===== src/rtl/alarm_qualifier.sv =====
// Qualifies a strobed comparator result into a debounced alarm level, counts
// alarm assertions and flags a stalled comparator.
module alarm_qualifier #(
    parameter int ASSERT_N   = 4,
    parameter int DEASSERT_N = 4,
    parameter int TIMEOUT    = 1000
) (
    input  logic       clk,
    input  logic       reset,
    input  logic       result_valid,
    input  logic       comparison_result,
    input  logic       clear_count,
    output logic       alarm,
    output logic       alarm_rise,
    output logic [7:0] event_count,
    output logic       stale
);

    typedef enum logic [1:0] {
        IDLE,
        PENDING,
        ALARM,
        RELEASE
    } state_t;

    localparam logic [3:0]  ASSERT_RUN   = 4'(ASSERT_N);
    localparam logic [3:0]  DEASSERT_RUN = 4'(DEASSERT_N);
    localparam logic [15:0] TIMEOUT_CNT  = 16'(TIMEOUT);

    state_t      state;
    state_t      state_next;
    logic [3:0]  run;
    logic [3:0]  run_next;
    logic [3:0]  run_inc;
    logic        rise_next;
    logic [15:0] idle_cnt;
    logic [15:0] idle_next;

    // Run counter tracks consecutive samples that oppose the current alarm level.
    always_comb begin
        state_next = state;
        run_next   = run;
        rise_next  = 1'b0;
        run_inc    = run + 4'd1;
        if (result_valid) begin
            case (state)
                IDLE: begin
                    if (comparison_result) begin
                        if (ASSERT_RUN == 4'd1) begin
                            state_next = ALARM;
                            run_next   = 4'd0;
                            rise_next  = 1'b1;
                        end else begin
                            state_next = PENDING;
                            run_next   = 4'd1;
                        end
                    end else begin
                        run_next = 4'd0;
                    end
                end
                PENDING: begin
                    if (comparison_result) begin
                        if (run_inc == ASSERT_RUN) begin
                            state_next = ALARM;
                            run_next   = 4'd0;
                            rise_next  = 1'b1;
                        end else begin
                            run_next = run_inc;
                        end
                    end else begin
                        state_next = IDLE;
                        run_next   = 4'd0;
                    end
                end
                ALARM: begin
                    if (!comparison_result) begin
                        if (DEASSERT_RUN == 4'd1) begin
                            state_next = IDLE;
                            run_next   = 4'd0;
                        end else begin
                            state_next = RELEASE;
                            run_next   = 4'd1;
                        end
                    end else begin
                        run_next = 4'd0;
                    end
                end
                RELEASE: begin
                    if (!comparison_result) begin
                        if (run_inc == DEASSERT_RUN) begin
                            state_next = IDLE;
                            run_next   = 4'd0;
                        end else begin
                            run_next = run_inc;
                        end
                    end else begin
                        state_next = ALARM;
                        run_next   = 4'd0;
                    end
                end
            endcase
        end

        if (result_valid) begin
            idle_next = 16'd0;
        end else if (idle_cnt == TIMEOUT_CNT) begin
            idle_next = idle_cnt;
        end else begin
            idle_next = idle_cnt + 16'd1;
        end
    end

    // Outputs are registered from next-state values so they align with the state.
    always_ff @(posedge clk) begin
        if (reset) begin
            state       <= IDLE;
            run         <= 4'd0;
            alarm       <= 1'b0;
            alarm_rise  <= 1'b0;
            event_count <= 8'd0;
            idle_cnt    <= 16'd0;
            stale       <= 1'b0;
        end else begin
            state      <= state_next;
            run        <= run_next;
            alarm      <= (state_next == ALARM) || (state_next == RELEASE);
            alarm_rise <= rise_next;
            if (clear_count) begin
                event_count <= 8'd0;
            end else if (rise_next && (event_count != 8'hFF)) begin
                event_count <= event_count + 8'd1;
            end
            idle_cnt <= idle_next;
            stale    <= (idle_next == TIMEOUT_CNT);
        end
    end

endmodule


===== config.mk =====
export PLATFORM = ihp-sg13g2
export DESIGN_NAME = alarm_qualifier
export DESIGN_NICKNAME = d
export VERILOG_FILES = /design/src/rtl/alarm_qualifier.sv
export SDC_FILE = /design/constraint.sdc
export NUM_CORES = 1
export LEC_CHECK = 0
export BUFFER_PORTS_ARGS = -buffer_cell sg13g2_buf_1
export CAP_MARGIN = 20
export CORE_MARGIN = 35
export CORE_UTILIZATION = 50
export CTS_CLUSTER_DIAMETER = 150
export DETAILED_ROUTE_END_ITERATION = 10
export HOLD_SLACK_MARGIN = 0.08
export PLACE_DENSITY = 0.67
export RECOVER_POWER = 100
export SYNTH_ARGS = -nofsm -noshare
export SYNTH_HDL_FRONTEND = slang
export SYNTH_SLANG_ARGS = --single-unit
export TNS_END_PERCENT = 5

===== constraint.sdc =====
create_clock -name clk -period 1.43 [get_ports clk]
set_input_delay 0.429 -clock clk [delete_from_list [all_inputs] [get_ports clk]]
set_output_delay 0.429 -clock clk [all_outputs]
set_load 0.005 [all_outputs]

Word-level counts from Yosys, hierarchy flattened
Cells that the tools add are included.
{"block": "op_classes", "addsub": 3, "eq_ne": 9, "n_mux": 20, "n_reduce_logical": 4}
{"cell": "$eq 16x10->1 const B", "n": 2}
{"cell": "$mux 16", "n": 2}
{"cell": "$add 16x1->16 const B", "n": 1}
{"cell": "$pmux 4 s4", "n": 1}
{"cell": "$mux 2", "n": 7}
{"cell": "$mux 4", "n": 3}
{"cell": "$add 8x1->8 const B", "n": 1}
{"cell": "$eq 2x2->1 const B", "n": 4}
{"cell": "$ne 8x8->1 const B", "n": 1}
{"cell": "$pmux 2 s4", "n": 1}
{"cell": "$mux 1", "n": 6}
{"cell": "$add 4x1->4 const B", "n": 1}
{"cell": "$eq 4x3->1 const B", "n": 1}
{"cell": "$eq 2x1->1 const B", "n": 1}
{"cell": "$logic_not 2->1", "n": 1}
{"cell": "$reduce_or 2->1", "n": 1}
{"cell": "$logic_and 1x1->1", "n": 1}
{"cell": "$logic_or 1x1->1", "n": 1}
{"block": "word_totals", "regBits": 33}

Logic depth before layout (Yosys ltp)
Gate-level depths: netlist of run 1.
{"block": "depth", "ltp_word": 8, "ltp_mapped": 6, "depth_no_buf": 5}

Worst setup path after synthesis of run 1
Ideal clock, no wire load.
{"block": "synth_path", "path_kind": "input -> register", "from": "input result_valid", "to": "register event_count[4]", "t_arrival_ns": 1.114, "required_time_ns": 1.308, "path_slack_ns": 0.193, "cell_stages": 6, "path_buffers": 1, "cell_sequence": "and3_1 -> nand4_1 -> buf_1 -> nor4_1 -> xnor2_1 -> nor2_1"}
{"block": "synth_via", "elab_chain_len": 2}
{"item": "from (decl)", "line_no": "10", "text": "input logic result_valid,"}
{"item": "$mux 1", "line_no": "45", "text": "if (result_valid) begin"}
{"item": "$logic_and 1x1->1", "line_no": "130", "text": "end else if (rise_next && (event_count != 8'hFF)) begin"}
{"item": "to (signal assigned)", "line_no": "131", "text": "event_count <= event_count + 8'd1;"}
{"item": "to (decl)", "line_no": "15", "text": "output logic [7:0] event_count,"}
No other way between the ends.
A chain may end at the register's enable or synchronous reset.

Worst setup path after layout of run 1
{"block": "layout_path", "from": "register idle_cnt[7]", "to": "register idle_cnt[15]"}
{"block": "layout_via", "elab_chain_len": 3, "word_cells_on_any_way": 4, "classes_between": "1 x add/sub; 1 x eq/ne; 2 x mux"}
{"item": "from (decl)", "line_no": "36", "text": "logic [15:0] idle_cnt;"}
{"item": "from (signal assigned)", "line_no": "133", "text": "idle_cnt <= idle_next;"}
{"item": "$add 16x1->16 or $eq 16x10->1 (tied branches)", "line_no": "109, 106"}
{"item": "$mux 16 *", "line_no": "106", "text": "end else if (idle_cnt == TIMEOUT_CNT) begin"}
{"item": "$mux 16 *", "line_no": "104", "text": "if (result_valid) begin"}
Mark *: on every way between the ends. The rest lies on a longest branch, timed or not.

==> results of run 1 <==
## tightest hold or removal path, stage by stage (launching register included)
cell	delay [ns]
dfrbpq_1	0.19
a21oi_1	0.05
nor2_1	0.03
## registers in the layout, indices dropped and copies added (netlist names)
name / count
alarm_rise: 1
alarm: 1
run: 4
idle_cnt: 16
state: 1
event_count: 8
stale: 1
## layout make-up
class | count | area [um2]
fill | 294 | 2060
sequential | 32 | 1570
multi-input combinational | 129 | 1260
tie | 32 | 232
timing repair buffer | 26 | 196
clock buffer | 9 | 131
inverter | 6 | 32.7
## Yosys cell counts (2+ instances only)
master | n | share of area (%)
a21oi_1 | 6 | 1.9
and2_1 | 7 | 2.2
and3_1 | 2 | 0.87
buf_1 | 5 | 1.2
dfrbpq_1 | 32 | 54
inv_1 | 6 | 1.1
nand2_1 | 15 | 3.7
nand2b_1 | 5 | 1.6
nand3_1 | 7 | 2.2
nand4_1 | 7 | 2.6
nor2_1 | 29 | 7.2
nor2b_1 | 2 | 0.62
nor3_1 | 9 | 2.8
nor4_1 | 8 | 3.0
o21ai_1 | 3 | 0.93
or2_1 | 3 | 0.93
xnor2_1 | 14 | 7.0
xor2_1 | 9 | 4.5
## routing by layer
metal,wire length (um),GRT usage [%],share of wire (%),vias to the layer above
Metal4,51,0,1.2,0
Metal2,2440,7.33,56,519
Metal1,-,-,-,697
Metal5,0,0,0,-
Metal3,1870,4.83,43,10
## power by group
| group | switching, mW | internal (mW) |
|---|---|---|
| clock | 0.195 | 0.229 |
| sequential | 0.00442 | 1.22 |
| combinational | 0.0255 | 0.00997 |
## cells by family after synthesis
kind of cell,count (synthesis)
XOR/XNOR,23
AND/OR/NAND/NOR,95
buffers and inverters,11
AO/OA/AOI/OAI,11
flip-flops,32
other,1
## how the worst max path moves through the flow
| stage | startpoint | to | depth (start not counted) |
|---|---|---|---|
| after floorplan | result_valid | event_count[4] | 6 |
| after global placement | result_valid | event_count[4] | 7 |
| after detailed placement | comparison_result | event_count[1] | 8 |
| after CTS | idle_cnt[0] | stale | 5 |
| after global routing | idle_cnt[8] | idle_cnt[15] | 7 |
| final | idle_cnt[7] | idle_cnt[15] | 7 |
## through the flow
stage / hold slack [ns] / cells
floorplan: 0.289 / 204
global placement: 0.293 / 224
detailed placement: 0.308 / 224
CTS: 0.316 / 233
global route: 0.343 / 234
finish: 0.309 / 234
## repair_timing
action                                 CTS  global route
setup endpoints to repair                0             1
hold buffers                             0             0
gates resized for setup                  0             0
setup buffers                            0             1
endpoints found under the hold margin    0             0
## placed cells by master, fill, tap and decap left out, drive strengths merged, types with 6 or more instances in the layout
| cell | instances |
|---|---|
| buf | 35 |
| inv | 6 |
| a21oi | 6 |
| nand3 | 7 |
| nand2 | 15 |
| and2 | 7 |
| nor3 | 9 |
| xor2 | 9 |
| nand4 | 7 |
| nor4 | 9 |
| xnor2 | 14 |
| tiehi | 32 |
| nor2 | 29 |
| dfrbpq | 32 |
==> results.md, run 1 <==
* CTS tree: built
* Seq cells post-synth at 32
* Final Cycle Share at about nine tenths
* Clock latency on the worst-skew pair at ~0.22 ns
* PwrDens at just under 500 nW/um2
* Slew Viols, Final at 0
* Fmax at 788 MHz
* H-tree depth at 3
* Required @ worst endpoint at 1.52 ns
* Compound-cell area share of the yosys netlist at 3.73%
* # IOs at 16
* Initial antenna violation count at 0
* Post-DP Area at between 3000 and 4000 um2
* Clock root buffer: buf_4
* Final setup vio count at 0
* R2R Path End: idle_cnt[15]
* Share of layout cells above drive strength 1 at 4.27%
* Cell leakage power at 139 nW
* CTS buffer count at 9
* Area Overhead vs Synth at 17.3%
* R2r startpoint: idle_cnt[7]
* Detailed Routing Iterations Pass 1 at 4
* Worst slew pin tran at 0.341 ns
* Die Y at 146 um
* Hold Path End: event_count[7]
* Sequential share of the synthesized area at 53.8%
* Pwr Total at 1.68 mW
* Maxcap violations at 0
* Avg Cell Area, Syn at about 17 um2
* Detailed Route Iter0 Violations at 80
* Hold Crit Start: event_count[7]
* Yosys warns at 1
* Arr. time, crit path at 1.36 ns
* Total track usage at 2.98%
* Vias in the first global route at 1237
* Buffers & Inverters on Critical Path at 2
* Max-fanout violation count at 0
* Clk buf depth at 2
* Critical Path, Cell by Cell: nand4_1 -> buf_1 -> nor4_1 -> buf_1 -> nand2_1 -> xor2_1 -> nor2_1
* # DRC at 0
* Unrepaired setup endpoints after global routing: no
* Clock transition at path regs at around 0.040 ns
* Routed Antenna Nets at 0
* Vias per cell at 5.24
* Max stage delay cell, worst path: dfrbpq_1
* Cell Rows at 19
* Via Count at approximately 1.2k
* Setup TNS at 0 ns
* Mux cell area share after synthesis at 0%
* CP max FO at 4
* WL per Instance at 18.6 um
* Clock Skew at 0.00338 ns
* Path type of the worst setup path: reg2reg
* Mapped cell area at 2920 um2
* # Taps at 0
* Simple-gate portion of the synthesized area at 28.4%
* Final worst slack at 0.161 ns
* Syn Inst Count at 173
* Largest net degree at the start of global routing at 9
* Most used cell, CP: buf_1
* First-pass GRT wire length at 7190 um
* Reg2reg setup slack at about 0.16 ns
* Largest family of logic cells by synthesized area: simple AND/OR/NAND/NOR gates
* Pre-CTS setup slack at around 0.058 ns
* Final Cell Area at between 3000 and 4000 um2
* Worst r2r path cells at 7
* Crit path max-delay family: simple AND/OR/NAND/NOR gates
* Most used DFF post-synth: dfrbpq_1
* Final core occ at 62.4%
* Worst setup SP type: register
* Die X at around 150 um
* Final HPWL DP at roughly 3400 um
* Shortest period the worst path allows at between 1 and 1.5 ns
* Peak supply drop at about 5.5 mV
* Antenna fix cells at 0
* Critical path endpoint category: register
* Core Footprint at roughly 5500 um2
* WL final at 4350 um
* Port bufs at 15
* HP Class: reg2reg
* Final hold vios at 0
* Relative slew slack at 86.4%
* Hold path depth at 2
* Initial core utilization at 53.2%
* Status: finished clean
* # clock sinks at 32
* Synth unique cells at 22
* Total gr overflow at 0
* CP max stage delay at between 0.2 and 0.25 ns
* Die Area at between 20000 and 25000 um2
* Routability cong. at 0.473
* Post-synthesis xor/xnor area fraction at between 10% and 20%
* Total Nets Final at 241
Power figures use the tool's default switching activity.
==> run 2: changes to the inputs <==
- CORE_UTILIZATION: 50 -> 34
- PLACE_DENSITY: 0.67 -> 0.48
==> run 2 against run 1 <==
Design area grew 1.4%. Largest cell class unchanged. Global-route usage shrank 0.41 points. Fmax grew 1.5%. Die area grew 23%. Critical endpoint is now stale. Clock power grew 2%. Register-to-register slack gained 0.02 ns. Critical path depth shrank 1.
==> results.md, run 2 (synthesis results as in run 1) <==
* CTS tree: built
* Final Cell Area at 3470 um2 (+1.4%)
* Unrepaired setup endpoints after global routing: no
* Detailed Routing Iterations Pass 1 at 4 (unchanged)
* Worst setup SP type: register
* Worst r2r path cells at 6 (-1)
* Routed Antenna Nets at 0 (unchanged)
* Total Nets Final at 247 (+2.5%)
* Most used cell, CP: buf_1
* Most frequent cells in the layout: dfrbpq_1, tiehi, buf_1
* Post-DP Area at 3340 um2 (+1.6%)
* Placed insts at 231 (+3.1%)
* Fmax at 800 MHz (+1.5%)
* Clock latency on the worst-skew pair at 0.22 ns (about the same)
* First-pass GRT wire length at 7400 um (+3.0%)
* Hold Path End: event_count[7]
* Worst slew pin tran at 0.328 ns (-0.0132 ns)
* Die Area at 26400 um2 (+23%)
* Setup TNS at 0 ns (unchanged)
* Pre-CTS setup slack at 0.0262 ns (-0.0321 ns)
* Setup bufs post-CTS at 0 (unchanged)
* # Taps at 0 (unchanged)
* CTS resizes at 0 (unchanged)
* Critical Path, Cell by Cell: nand4_1 -> buf_1 -> nor4_2 -> buf_1 -> a221oi_1 -> nor4_1
* Status: finished clean
* Path type of the worst setup path: reg2reg
* Max-fanout violation count at 0 (unchanged)
* Vias in the first global route at 1325 (+7.1%)
* Hold slack at 0.310 ns (+0.000412 ns)
* Share of layout cells above drive strength 1 at 4.17% (-0.11 points)
* Antenna fix cells at 0 (unchanged)
* Total gr overflow at 0 (unchanged)
* PwrDens at 488 nW/um2 (-0.80%)
* R2R Path End: stale
* Initial core utilization at 36.4% (-17 points)
* Initial antenna violation count at 0 (unchanged)
* Critical path depth in cells at 6 (-1)
* Clock Skew at 0.00428 ns (+0.000907 ns)
* Cell leakage power at 290 nW (+110%)
* Biggest register: idle_cnt
* Die Y at 163 um (+11%)
* Final worst slack at 0.180 ns (+0.0193 ns)
* Buffers & Inverters on Critical Path at 2 (unchanged)
* Hold Crit Start: event_count[7]
* HP Class: reg2reg
* Total track usage at 2.57% (-0.41 points)
* Final Cycle Share at 87.4% (-1.3 points)
* Final core occ at 43.3% (-19 points)
* Filler cells at 509 (+73%)
* WL per Instance at 19.0 um (+2.1%)
* Required @ worst endpoint at 1.50 ns (-0.02 ns)
* Area Overhead vs Synth at 18.9%
* CTS buffer count at 9 (unchanged)
* Via Count at 1264 (+3.1%)
* Port bufs at 15 (unchanged)
* Peak supply drop at 3.35 mV (-39%)
* Crit path max-delay family: simple AND/OR/NAND/NOR gates
* Clock root buffer: buf_4
* Arr. time, crit path at 1.32 ns (-0.04 ns)
* Final hold vios at 0 (unchanged)
* CP max stage delay at 0.22 ns (about the same)
* Number of flip-flops in the largest register at 16 (unchanged)
* H-tree depth at 3 (unchanged)
* Vias per cell at 5.27 (+0.52%)
* Relative slew slack at 86.9% (+0.53 points)
* R2r startpoint: idle_cnt[3]
* Maxcap violations at 0 (unchanged)
* CP max FO at 4 (unchanged)
* Non-Filler Instances at 240 (+2.6%)
* Top Registers: idle_cnt (16), event_count (8), run (4)
* Shortest period the worst path allows at 1.25 ns (-0.0193 ns)
* Slew Viols, Final at 0 (unchanged)
* Final setup vio count at 0 (unchanged)
* Cell Rows at 23 (+4)
* Detailed Route Iter0 Violations at 78 (-2.5%)
* Hold path depth at 2 (unchanged)
* Critical path endpoint category: register
* Largest net degree at the start of global routing at 9 (unchanged)
* WL final at 4560 um (+4.8%)
* Routability cong. at 0.477 (+0.76%)
* # clock sinks at 32 (unchanged)
* Clock transition at path regs at 0.04 ns (about the same)
* Max stage delay cell, worst path: nand4_1
* # IOs at 16 (unchanged)
* Die X at 163 um (+11%)
* Pwr Total at 1.69 mW (+0.57%)
* Clk buf depth at 2 (unchanged)
* # DRC at 0 (unchanged)
* Core Footprint at 8010 um2 (+46%)
* Reg2reg setup slack at 0.18 ns (+0.02 ns)
* Final HPWL DP at 3620 um (+6.4%)
* Hold buffer count at cts at 0 (unchanged)
## run 2: changes by cell type in the layout (fill, tap and decap cells not counted), sizes merged
cell  delta
buf      +6
## run 2: where the power goes
part / total (mW) / switching (mW) / internal [mW]
Combinational: 0.0388 / 0.0276 / 0.0112
Sequential: 1.22 / 0.00288 / 1.22
Clock: 0.433 / 0.203 / 0.229
Total: 1.69 / 0.234 / 1.46
## run 2: worst max-delay path by stage
stage | start | to | slack (ns)
after detailed placement | result_valid | alarm | 0.03
after global placement | result_valid | alarm | 0.02
after CTS | idle_cnt[7] | stale | 0.14
after floorplan | result_valid | event_count[4] | 0.19
after global routing | idle_cnt[7] | stale | 0.05
final | idle_cnt[3] | stale | 0.18
## run 2: area by class of cell
type	count	area, um2	share of cell area [%]
timing repair buffer	32	232	6.70
tie	32	232	6.70
sequential	32	1570	45.2
inverter	6	32.7	0.942
clock buffer	9	131	3.77
multi-input combinational	129	1270	36.7
## run 2: layer usage
metal / vias up / wire length, um / global-route usage [%]
Metal5: - / 0 / 0
Metal2: 546 / 2400 / 5.87
Metal1: 708 / - / -
Metal3: 10 / 2130 / 4.52
Metal4: 0 / 29 / 0
## run 2: worst reg2reg max path, delay by kind of cell (launching register included)
kind,cells,stage delay (ns)
compound gates,1,0.05
buf+inv,2,0.30
flops,1,0.19
simple gates,3,0.56
